**src/rtl/col_scanner.sv**
```systemverilog
// col_scanner: time-multiplexed column driver for a scanned LED/key matrix.
// Each column is preceded by a blanking gap, whose first cycle requests row data.
module col_scanner #(
    parameter int NCOLS       = 8,
    parameter int DWELL_W     = 8,
    parameter int ACTIVE_HIGH = 1,
    localparam int CW         = (NCOLS > 1) ? $clog2(NCOLS) : 1
) (
    input  logic               clk,
    input  logic               rst_n,
    input  logic               en,
    input  logic [DWELL_W-1:0] dwell,
    input  logic [3:0]         blank,
    output logic [NCOLS-1:0]   col_drive,
    output logic [CW-1:0]      col_idx,
    output logic               col_start,
    output logic               frame_start
);

    localparam int               CNT_W      = (DWELL_W > 4) ? DWELL_W : 4;
    localparam logic [CW-1:0]    LAST_IDX   = CW'(NCOLS - 1);
    localparam logic [NCOLS-1:0] IDLE_LEVEL = (ACTIVE_HIGH != 0) ? '0 : '1;

    typedef enum logic [1:0] {
        S_IDLE  = 2'd0,
        S_BLANK = 2'd1,
        S_ON    = 2'd2
    } state_e;

    state_e           state_q, state_d;
    logic [CNT_W-1:0] cnt_q, cnt_d;
    logic [CW-1:0]    idx_q, idx_d;
    logic [NCOLS-1:0] drive_q, drive_d;
    logic             start_q, start_d;
    logic             frame_q, frame_d;
    logic [NCOLS-1:0] onehot;
    logic             cnt_zero;

    assign cnt_zero = (cnt_q == '0);

    always_ff @(posedge clk) begin
        if (!rst_n) begin
            state_q <= S_IDLE;
            cnt_q   <= '0;
            idx_q   <= '0;
            drive_q <= IDLE_LEVEL;
            start_q <= 1'b0;
            frame_q <= 1'b0;
        end else begin
            state_q <= state_d;
            cnt_q   <= cnt_d;
            idx_q   <= idx_d;
            drive_q <= drive_d;
            start_q <= start_d;
            frame_q <= frame_d;
        end
    end

    // The counter is only reloaded on phase entry, so dwell/blank changes apply at the next phase.
    always_comb begin
        state_d = state_q;
        cnt_d   = cnt_q;
        idx_d   = idx_q;
        if (!en) begin
            state_d = S_IDLE;
            cnt_d   = '0;
            idx_d   = '0;
        end else begin
            case (state_q)
                S_IDLE: begin
                    state_d = S_BLANK;
                    cnt_d   = CNT_W'(blank);
                    idx_d   = '0;
                end
                S_BLANK: begin
                    if (cnt_zero) begin
                        state_d = S_ON;
                        cnt_d   = CNT_W'(dwell);
                    end else begin
                        cnt_d = cnt_q - CNT_W'(1);
                    end
                end
                S_ON: begin
                    if (cnt_zero) begin
                        state_d = S_BLANK;
                        cnt_d   = CNT_W'(blank);
                        idx_d   = (idx_q == LAST_IDX) ? '0 : idx_q + CW'(1);
                    end else begin
                        cnt_d = cnt_q - CNT_W'(1);
                    end
                end
                default: begin
                    state_d = S_IDLE;
                    cnt_d   = '0;
                    idx_d   = '0;
                end
            endcase
        end
    end

    generate
        for (genvar gi = 0; gi < NCOLS; gi++) begin : g_sel
            assign onehot[gi] = (idx_d == CW'(gi));
        end
    endgenerate

    // Outputs are computed from the next state so the registered copies line up with it.
    always_comb begin
        drive_d = IDLE_LEVEL;
        start_d = 1'b0;
        frame_d = 1'b0;
        if (state_d == S_ON) begin
            drive_d = (ACTIVE_HIGH != 0) ? onehot : ~onehot;
        end
        if ((state_d == S_BLANK) && (state_q != S_BLANK)) begin
            start_d = 1'b1;
            frame_d = (idx_d == '0);
        end
    end

    assign col_drive   = drive_q;
    assign col_idx     = idx_q;
    assign col_start   = start_q;
    assign frame_start = frame_q;

endmodule
```
**config.mk**
```make
export PLATFORM = ihp-sg13g2
export DESIGN_NAME = col_scanner
export DESIGN_NICKNAME = d
export VERILOG_FILES = /design/src/rtl/col_scanner.sv
export SDC_FILE = /design/constraint.sdc
export NUM_CORES = 1
export LEC_CHECK = 0
export ABC_CLOCK_PERIOD_IN_PS = 2130
export BUFFER_PORTS_ARGS = -buffer_cell sg13g2_buf_2
export CAP_MARGIN = 20
export CORE_MARGIN = 30
export CORE_UTILIZATION = 55
export DETAILED_ROUTE_END_ITERATION = 16
export GPL_ROUTABILITY_DRIVEN = 0
export PLACE_DENSITY = 0.82
export SLEW_MARGIN = 20
export SYNTH_ARGS = -nofsm -noshare
export SYNTH_HDL_FRONTEND = slang
export SYNTH_SLANG_ARGS = --single-unit
```
**constraint.sdc**
```tcl
create_clock -name clk -period 2.13 [get_ports clk]
set_input_delay 0.213 -clock clk [delete_from_list [all_inputs] [get_ports clk]]
set_output_delay 0.213 -clock clk [all_outputs]
set_load 0.02 [all_outputs]
```
[Yosys cells after proc, flatten, opt, wreduce, memory -nomap -nowiden]
Index checks and enable logic that the tools add are counted.
Storage, ports and cells
  register bits after elaboration: 23
  input port bits: 15
  output and inout bits: 13
  logic and storage cells: 40
Cells by class
  $add $sub $neg: 2
  equality and inequality tests: 13
  muxes and demuxes: 12
  reductions and logical operators: 7
Operators with widths (number)
  $pmux 8 s3: 1
  $mux 8: 2
  $eq 3x3->1 const B: 5
  $mux 3: 3
  $logic_not 8->1: 1
  $sub 8x1->8 const B: 1
  $eq 3x2->1 const B: 2
  $mux 2: 3
  $pmux 2 s3: 1
  $pmux 3 s2: 1
  $reduce_and 2->1: 3
  $eq 2x1->1 const B: 2
  $eq 2x2->1 const B: 2
  $add 3x1->3 const B: 1
  $eq 3x1->1 const B: 1
  $logic_not 3->1: 1
  $logic_not 2->1: 1
  $ne 2x1->1 const B: 1
  $logic_and 1x1->1: 1
  $mux 1: 1

[Longest topological paths before layout]
Gate-level depths: netlist of run 1.
  depth after elaboration: 7
  depth in mapped cells: 6
  mapped depth without buffers: 4

[Worst setup path before layout of run 1]
Ideal clock, no wire load.
  path kind: register -> register
  from: register cnt_q[0]
  to: register drive_q[1], in the netlist col_drive[1]
  library setup time: 0.140 ns
  arrival time: 0.906 ns
  required time: 1.990 ns
  path slack: 1.084 ns
  cell stages (with the launch flop): 7
  path buffers: 2
  clock period less this slack: 1.046 ns
  cell sequence: dfrbpq_1 -> or4_1 -> buf_4 -> nor3_2 -> a22oi_1 -> buf_4 -> nor4_1
Between the ends
  word-level cells in the longest chain between the ends: 6
  elaborated cells on any way between the ends: 11
  classes of those cells: 2 x eq/ne; 7 x mux; 2 x reduce/logical
RTL lines
  start: declaration: line 31  | logic [CNT_W-1:0] cnt_q, cnt_d;
  start signal: assignment: line 51  | cnt_q <= cnt_d;
  $logic_not 8->1 *: line 39  | assign cnt_zero = (cnt_q == '0);
  $mux 2 (on tied branches): line 84, 76
  $pmux 2 s3: line 69  | case (state_q)
  $mux 2: line 64  | if (!en) begin
  $eq 2x2->1: line 112  | if (state_d == S_ON) begin
  $reduce_and 2->1 (no line)
  end signal: assignment: line 53  | drive_q <= drive_d;
  end: declaration: line 33  | logic [NCOLS-1:0] drive_q, drive_d;
Every way passes the cells marked *; elsewhere a longest branch is shown, timed or not.
A chain may end at the register's enable or synchronous reset.

[Final worst setup path of run 1]
  from: register cnt_q[0]
  to: register drive_q[7], in the netlist col_drive[7]
Same word-level chain as after synthesis.

==> metrics.md, run 1 <==
| Metric | Value |
|---|---|
| Yosys warns | `1` |
| Area growth syn-to-layout | `21.1%` |
| Metal3 routed WL | `1.88 mm` |
| Status | `complete, no violations` |
| FF-to-FF setup slack | `0.75 ns` |
| Static leakage | `80.9 nW` |
| Final routed DRC violation total | `0` |
| Post-DRT Antenna Nets | `0` |
| Fin Setup TNS | `0 ns` |
| Top Ports | `28` |
| Syn Inst Count | `123` |
| Hold Path Origin | `rst_n` |
| Tot GR Track Use | `4.05%` |
| Post CTS Setup Buffer Count | `0` |
| Fillers | `187` |
| Antenna violations before repair | `0` |
| Iter 0 DRT Violations | `51` |
| Die Wd | `123 um` |
| Ys flop type | `dfrbpq_1` |
| Worst EP required | `2.19 ns` |
| Max-fanout violation count | `0` |
| Pre-antenna DRT Iters | `4` |
| Starting density of the core | `58.0%` |
| Dpl hpwl | `3.56 mm` |
| WS Path Type | `flip-flop to flip-flop` |
| Final setup vio count | `0` |
| Vias | `1043` |
| Die height | `123 um` |
| Num rows | `16` |
| Max H-tree Level | `2` |
| Clk buf depth | `2` |
| CTS clock-pin slew for the worst setup and hold paths | `0.06 ns` |
| WHS | `0.218 ns` |
| N_diodes | `0` |
| CTS tree | `built` |
| Hold Buf Count CTS | `0` |
| CP endpoint kind | `flip-flop` |
| Sequential fraction of the synthesis area | `51.5%` |
| Core region area | `0.00377 mm2` |
| DR vias/cell | `5.76` |
| Part of the cycle the worst path needs | `64.7%` |
| WL Metal2 | `2.44 mm` |
| WL Metal4 | `62 um` |
| Transition time at the pin with the least slew margin | `0.374 ns` |
| Wire per inst | `24.2 um` |
| Fin crit period | `1.38 ns` |
| Post-placement cell count | `175` |
| First-pass GRT wire length | `6.83 mm` |
| Relative slew slack | `85.1%` |
| Slew Limit Fails | `0` |
| Distinct cells, synth | `29` |
| CP Max Fanout | `8` |
| Post-cts resize count | `0` |
| FF-to-FF End | `col_drive[7]` |
| Max-cap viol count | `0` |
| Class of the tightest hold or removal check | `input pin to flip-flop` |
| Share of cells above drive strength 1 | `22.1%` |
| Synth Area per Inst | `17.8 um2` |
| Maximum vdd drop | `1.95 mV` |
| Clock Sinks | `23` |
| Post-Layout Cell Count | `181` |
| Final nets | `197` |
| GRT overflow | `0` |
| Clock latency on the worst-skew pair | `0.20 ns` |
| PortBufs | `27` |
| Reg2Reg Depth | `6` |
| Die Area | `0.0151 mm2` |
| Cell Pwr Density | `313 mW/mm2` |
| Max Fclk | `0.726 GHz` |
| #FFs+latches synth | `23` |
| Synthesized cell area | `0.00219 mm2` |
| Vias in the first global route | `1057` |
| Worst r2r src | `cnt_q[0]` |
| Arrival time worst endpoint | `1.43 ns` |
| Setup crit start kind | `flip-flop` |
| Clock skew | `0.00531 ns` |
| Largest net degree at the start of global routing | `9` |
| Total wire length | `4.38 mm` |
| Tapcell Cnt | `0` |
| RSZ-0062 raised after global routing | `false` |
| Hold EP | `frame_start` |
| Hold path depth | `2` |
| Root buf cell | `buf_2` |
| Final hold violation count | `0` |
| Total CTS buffers | `5` |
## report_power, final
group,total (mW),switching [mW],internal [mW]
registers,0.600,0.00692,0.593
logic,0.0994,0.0579,0.0415
clock network,0.128,0.0802,0.0482
total,0.828,0.145,0.683
## Yosys cell counts, types with 4 or more instances
library cell,instances,area (um2)
o21ai_1,4,36.3
xnor2_1,4,58.1
or4_1,4,58.1
nor2_1,7,50.8
nor4_1,8,87.1
dfrbpq_1,23,1130
nand2_1,9,65.3
inv_1,6,32.7
a21oi_1,15,136
nor3_1,6,54.4
## per-stage QoR
stage	area, um2	setup slack (ns)	total power [mW]	utilization, %
after detailed placement	2600	0.791	0.708	68.8
after floorplan	2350	1.08	0.680	-
final	2650	0.753	0.828	70.2
after global placement	2600	0.877	0.704	68.8
after CTS	2650	0.767	0.831	70.2
after global routing	2650	0.665	0.856	70.2
## logic make-up (layout without fill, tap and decap cells)
family / after synthesis / count (layout) / share of synthesized area [%]
AOI/OAI and AO/OA: 23 / 23 / 10.4
xor gates and xnor gates: 7 / 7 / 4.64
buffers and inverters: 11 / 47 / 3.90
DFF: 23 / 23 / 51.5
muxes: 1 / 1 / 0.829
other: 1 / 23 / 0.332
and+or+nand+nor: 57 / 57 / 28.4
## layout by cell type (no fill, tap or decap)
cell and n:
or4_1 4, or3_1 1, a22oi_1 1, or4_2 2, mux2_1 1, nand2b_1 3
nor2_1 7, nand2_1 9, buf_1 8, or2_1 1, or3_2 1, inv_1 7
nor4_1 8, nor2b_1 2, nand3_1 3, a21oi_1 15, dfrbpq_1 23, nor4_2 3
xor2_1 3, buf_2 32, tiehi 23, nor3_1 6, nor3_2 2, o21ai_1 4
a221oi_1 3, and4_1 2, nand3b_1 3, xnor2_1 4
## final cells by class
class | instances | area, um2 | area share [%]
tie cells | 23 | 167 | 6.30
inverters | 6 | 32.7 | 1.23
clock inverters | 1 | 5.44 | 0.205
clock buffers | 5 | 45.4 | 1.71
flip-flops and latches | 23 | 1130 | 42.5
multi-input cells | 88 | 969 | 36.6
repair buffers | 35 | 303 | 11.4
## routing by layer
layer,part of all wire (%),vias up,global-route usage (%)
Metal1,-,561,-
Metal2,56,460,10.5
Metal3,43,20,6.23
Metal4,1.4,2,0
Metal5,0.068,-,0
## worst max-delay path: stages, from the launching register on
cell and delay [ns]:
dfrbpq_1 0.26, or4_1 0.30, buf_1 0.16, nor3_2 0.12, a22oi_1 0.10, buf_1 0.15
nor4_1 0.15
## sequential cells by signal (all words and copies together), names as in the netlist
register / count
col_drive: 8
col_idx: 3
frame_start: 1
state_q: 2
col_start: 1
cnt_q: 8
## worst max path at each step
stage | depth (start not counted) | endpoint | slack [ns] | from
finish | 6 | col_drive[7] | 0.75 | cnt_q[0]
global route | 6 | col_drive[3] | 0.66 | cnt_q[0]
CTS | 6 | col_drive[7] | 0.77 | cnt_q[0]
detailed placement | 6 | col_drive[7] | 0.79 | cnt_q[0]
global placement | 6 | col_drive[7] | 0.88 | cnt_q[0]
floorplan | 6 | col_drive[1] | 1.08 | cnt_q[0]
No activity file was read; power rests on OpenSTA's default activity.
==> run 2: changes to the inputs <==
ABC_CLOCK_PERIOD_IN_PS = 1400   (was 2130)
CORE_UTILIZATION = 54   (was 55)
PLACE_DENSITY = 0.8   (was 0.82)
clock period = 1.4 ns   (was 2.13 ns; I/O delays follow)
==> metrics.md, run 2 (synthesis gave the netlist of run 1 again) <==
| Metric | Value |
|---|---|
| GRT overflow | `0 (unchanged)` |
| Cell Pwr Density | `475 mW/mm2 (+52%)` |
| FF-to-FF End | `col_idx[0]` |
| Post-DRT Antenna Nets | `0 (unchanged)` |
| Wire per inst | `24.0 um (-0.82%)` |
| Share of cells above drive strength 1 | `21.7% (-0.36 points)` |
| Clock skew | `0.0185 ns (+0.0132 ns)` |
| Tot Pwr | `1.27 mW (+53%)` |
| Worst EP required | `1.48 ns (-0.71 ns)` |
| Final setup vio count | `0 (unchanged)` |
| Dpl hpwl | `3.56 mm (+0.27%)` |
| Vias in the first global route | `1009 (-4.5%)` |
| CTS clock-pin slew for the worst setup and hold paths | `0.08 ns (+0.02 ns)` |
| Static leakage | `84.4 nW (+4.3%)` |
| Commonest non-fill, non-tap cells in the layout | `32 x buf_2, 23 x dfrbpq_1, 23 x tiehi` |
| Final nets | `200 (+1.5%)` |
| Root buf cell | `buf_2` |
| CTS tree | `built` |
| Hold Path Origin | `rst_n` |
| Final routed DRC violation total | `0 (unchanged)` |
| Total CTS buffers | `5 (unchanged)` |
| Max-fanout violation count | `0 (unchanged)` |
| Post-place setup slack | `0.121 ns (-0.670 ns)` |
| Vias | `1045 (+0.19%)` |
| Pre-antenna DRT Iters | `4 (unchanged)` |
| Die Wd | `124 um (+0.47%)` |
| Status | `complete, no violations` |
| Antenna violations before repair | `0 (unchanged)` |
| Post-cts resize count | `0 (unchanged)` |
| Max Fclk | `0.758 GHz (+4.3%)` |
| Num rows | `16 (unchanged)` |
| Core region area | `0.00383 mm2 (+1.5%)` |
| Hold path depth | `2 (unchanged)` |
| Final hold violation count | `0 (unchanged)` |
| CP Max Fanout | `7 (-1)` |
| Tapcell Cnt | `0 (unchanged)` |
| Commonest non-fill, non-tap cell in the layout | `buf_2` |
| Maximum vdd drop | `5.61 mV (+190%)` |
| Hold EP | `frame_start` |
| Max-cap viol count | `0 (unchanged)` |
| Arrival time worst endpoint | `1.40 ns (-0.03 ns)` |
| Worst r2r src | `cnt_q[0]` |
| Area growth syn-to-layout | `22.1%` |
| Slew Limit Fails | `0 (unchanged)` |
| Class of the tightest hold or removal check | `input pin to flip-flop` |
| Clock latency on the worst-skew pair | `0.20 ns (about the same)` |
| Max H-tree Level | `2 (unchanged)` |
| DR vias/cell | `5.68 (-1.4%)` |
| Tot GR Track Use | `3.86% (-0.20 points)` |
| Post CTS Setup Buffer Count | `0 (unchanged)` |
| Clk buf depth | `2 (unchanged)` |
| Starting density of the core | `57.1% (-0.88 points)` |
| Die Area | `0.0153 mm2 (+0.94%)` |
| Reg2Reg Depth | `6 (unchanged)` |
| PortBufs | `27 (unchanged)` |
| Die height | `124 um (+0.47%)` |
| Hold Buf Count CTS | `0 (unchanged)` |
| Relative slew slack | `87.6% (+2.6 points)` |
| FF-to-FF setup slack | `0.08 ns (-0.67 ns)` |
| Fin crit period | `1.32 ns (-0.0571 ns)` |
| First-pass GRT wire length | `6.62 mm (-3.2%)` |
| N_diodes | `0 (unchanged)` |
| Final setup margin | `0.0799 ns (-0.673 ns)` |
| Iter 0 DRT Violations | `72 (+41%)` |
| Total wire length | `4.42 mm (+0.82%)` |
| Largest net degree at the start of global routing | `9 (unchanged)` |
| Top Ports | `28 (unchanged)` |
| Clock Sinks | `23 (unchanged)` |
| WS Path Type | `flip-flop to flip-flop` |
| Part of the cycle the worst path needs | `94.3% (+30 points)` |
| Area of the multi-input gates | `969 um2 (unchanged)` |
| Setup crit start kind | `flip-flop` |
| CP endpoint kind | `flip-flop` |
| Transition time at the pin with the least slew margin | `0.310 ns (-0.0640 ns)` |
| Fillers | `186 (-0.53%)` |
| Register area | `0.00113 mm2 (unchanged)` |
-- run 2: changes by cell type in the layout (fill, tap and decap cells not counted) --
| cell | previous run | this run |
|---|---|---|
| buf_1 | 8 | 11 |
-- run 2: through the flow --
step / hold slack, ns / area (um2) / setup TNS [ns] / util, % / std cells
2_1_floorplan: 0.239 / 2350 / 0 / - / 145
3_5_place_dp: 0.291 / 2610 / 0 / 68.0 / 176
6_report: 0.122 / 2670 / 0 / 69.7 / 184
3_3_place_gp: 0.281 / 2610 / 0 / 68.0 / 176
5_1_grt: 0.0935 / 2670 / -0.0255 / 69.7 / 184
4_1_cts: 0.114 / 2660 / 0 / 69.3 / 182
-- run 2: worst max path at each step --
stage	startpoint	endpoint	slack [ns]	cells after the start
floorplan	cnt_q[0]	col_drive[1]	0.35	6
global placement	cnt_q[0]	col_drive[1]	0.20	5
detailed placement	cnt_q[0]	col_drive[1]	0.12	5
CTS	cnt_q[0]	col_drive[1]	0.07	5
global route	cnt_q[0]	col_drive[1]	-0.02	5
finish	cnt_q[0]	col_idx[0]	0.08	6
-- run 2: area by class of cell --
| type | instances | area share, % |
|---|---|---|
| Clock buffer | 5 | 1.70 |
| Multi-Input combinational cell | 88 | 36.3 |
| Clock inverter | 1 | 0.204 |
| Inverter | 6 | 1.22 |
| Sequential cell | 23 | 42.2 |
| Timing Repair Buffer | 38 | 12.2 |
| Tie cell | 23 | 6.25 |
-- run 2: metal layers --
metal   routed length [um]  up-vias  track usage, %
Metal2                2460      461            9.97
Metal1                   -      566               -
Metal3                1880       18            5.91
Metal4                  82        0               0
Metal5                   0        -               0
-- run 2: power breakdown --
part | switching, mW | internal (mW)
sequential | 0.0115 | 0.901
clock | 0.129 | 0.0736
combinational | 0.0876 | 0.0672
total | 0.228 | 1.04
-- run 2: critical path, cell delays in order (launching register included) --
cell and delay, ns:
dfrbpq_1 0.26, or4_1 0.26, buf_1 0.16, nor3_2 0.17, xnor2_1 0.19, buf_1 0.12
nor2_1 0.03
==> run 3: changes to the inputs <==
--- a/config.mk
+++ b/config.mk
@@ -14,3 +14,4 @@
 export GPL_ROUTABILITY_DRIVEN = 0
-export PLACE_DENSITY = 0.8
+export PLACE_DENSITY = 0.76
+export REMOVE_ABC_BUFFERS = 1
 export SLEW_MARGIN = 20
--- a/constraint.sdc
+++ b/constraint.sdc
@@ -3,2 +3,2 @@
 set_output_delay 0.14 -clock clk [all_outputs]
-set_load 0.02 [all_outputs]
+set_load 0.01 [all_outputs]
==> metrics.md, run 3 (synthesis gave the netlist of run 1 again) <==
| Metric | Value |
|---|---|
| Worst EP required | `1.45 ns (-0.03 ns)` |
| Total CTS buffers | `5 (unchanged)` |
| Critical path launch point | `cnt_q[0]` |
| Clock skew | `0.0135 ns (-0.00504 ns)` |
| Vias | `1046 (+0.096%)` |
| Clock latency on the worst-skew pair | `0.20 ns (about the same)` |
| Die height | `124 um (unchanged)` |
| Starting density of the core | `57.1% (unchanged)` |
| Post-DRT Antenna Nets | `0 (unchanged)` |
| Commonest non-fill, non-tap cells in the layout | `32 x buf_2, 23 x dfrbpq_1, 23 x tiehi` |
| CTS clock-pin slew for the worst setup and hold paths | `0.07 ns (about the same)` |
| CTS tree | `built` |
| Vias in the first global route | `1055 (+4.6%)` |
| PortBufs | `27 (unchanged)` |
| Final hold violation count | `0 (unchanged)` |
| Num rows | `16 (unchanged)` |
| First-pass GRT wire length | `6.54 mm (-1.2%)` |
| CP Max Fanout | `8 (+1)` |
| Antenna violations before repair | `0 (unchanged)` |
| Final nets | `199 (-0.50%)` |
| Hold Path Origin | `rst_n` |
| Area growth syn-to-layout | `21.7%` |
| Top Ports | `28 (unchanged)` |
| Max Fclk | `0.803 GHz (+5.9%)` |
| DR vias/cell | `5.72 (+0.64%)` |
| Core region area | `0.00383 mm2 (unchanged)` |
| RSZ-0062 raised after global routing | `false` |
| Tapcell Cnt | `0 (unchanged)` |
| Status | `complete, no violations` |
| WS Path Type | `flip-flop to flip-flop` |
| Share of cells above drive strength 1 | `21.9% (+0.12 points)` |
| Dpl hpwl | `3.51 mm (-1.4%)` |
| Cell Pwr Density | `476 mW/mm2 (about the same)` |
| Relative slew slack | `86.9% (-0.71 points)` |
| Wire per inst | `23.2 um (-3.2%)` |
| GRT overflow | `0 (unchanged)` |
| Fin Setup TNS | `0 ns (unchanged)` |
| Die Wd | `124 um (unchanged)` |
| Post-cts resize count | `0 (unchanged)` |
| Final setup margin | `0.154 ns (+0.0740 ns)` |
| Hold Buf Count CTS | `0 (unchanged)` |
| Final routed DRC violation total | `0 (unchanged)` |
| Commonest non-fill, non-tap cell in the layout | `buf_2` |
| Static leakage | `85.5 nW (+1.3%)` |
| Worst r2r src | `cnt_q[0]` |
| Max-cap viol count | `0 (unchanged)` |
| Maximum vdd drop | `2.34 mV (-58%)` |
| Tot GR Track Use | `3.84% (-0.019 points)` |
| WHS | `0.117 ns (-0.00471 ns)` |
| Transition time at the pin with the least slew margin | `0.328 ns (+0.0178 ns)` |
| Tot Pwr | `1.27 mW (-0.25%)` |
| Die Area | `0.0153 mm2 (unchanged)` |
| Max-fanout violation count | `0 (unchanged)` |
| Total wire length | `4.25 mm (-3.8%)` |
| Post CTS Setup Buffer Count | `0 (unchanged)` |
| Clock Sinks | `23 (unchanged)` |
| N_diodes | `0 (unchanged)` |
| Max H-tree Level | `2 (unchanged)` |
| Root buf cell | `buf_2` |
| Largest net degree at the start of global routing | `9 (unchanged)` |
| Final setup vio count | `0 (unchanged)` |
| Clk buf depth | `2 (unchanged)` |
| Post-place setup slack | `0.193 ns (+0.0722 ns)` |
| Iter 0 DRT Violations | `49 (-32%)` |
| Pre-antenna DRT Iters | `4 (unchanged)` |
| Fin crit period | `1.25 ns (-0.0740 ns)` |
| CP endpoint kind | `flip-flop` |
| Slew Limit Fails | `0 (unchanged)` |
| Arrival time worst endpoint | `1.30 ns (-0.10 ns)` |
| Setup crit start kind | `flip-flop` |
| Part of the cycle the worst path needs | `89.0% (-5.3 points)` |
| Class of the tightest hold or removal check | `input pin to flip-flop` |
-- run 3: per-layer routing --
| layer | share of wire (%) | wire length [um] | vias to the layer above | GRT usage, % |
|---|---|---|---|---|
| Metal2 | 53 | 2270 | 471 | 9.27 |
| Metal1 | - | - | 562 | - |
| Metal3 | 46 | 1950 | 13 | 6.39 |
| Metal5 | 0 | 0 | - | 0 |
| Metal4 | 0.87 | 37 | 0 | 0 |
-- run 3: area by class of cell --
type	count	area, um2
Multi-Input combinational cell	88	969
Clock inverter	1	5.44
Fill cell	189	1170
Tie cell	23	167
Sequential cell	23	1130
Inverter	6	32.7
Timing Repair Buffer	37	318
Clock buffer	5	45.4
-- run 3: where the power goes --
group / internal, mW / switching, mW
combinational: 0.0657 / 0.0822
clock: 0.0737 / 0.133
sequential: 0.901 / 0.0110
-- run 3: worst max-delay path: stages, from the launching register on --
cell,delay [ns]
dfrbpq_1,0.26
or4_1,0.32
nor3_2,0.13
a22oi_1,0.10
buf_1,0.15
nor4_1,0.14
-- run 3: path summary, 6_finish.rpt --
kind                                     end  slack, ns  cells after the start
worst max-delay path            col_drive[5]       0.15                      5
worst min-delay path             frame_start       0.12                      2
worst min register to register    col_idx[2]       0.34                      2
worst max register to register  col_drive[5]       0.15                      5
-- run 3: through the flow --
step,cells,cell area (um2),utilization [%]
CTS,183,2660,69.5
detailed placement,177,2610,68.2
finish,183,2660,69.5
global placement,177,2610,68.2
floorplan,140,2300,-
global route,183,2660,69.5
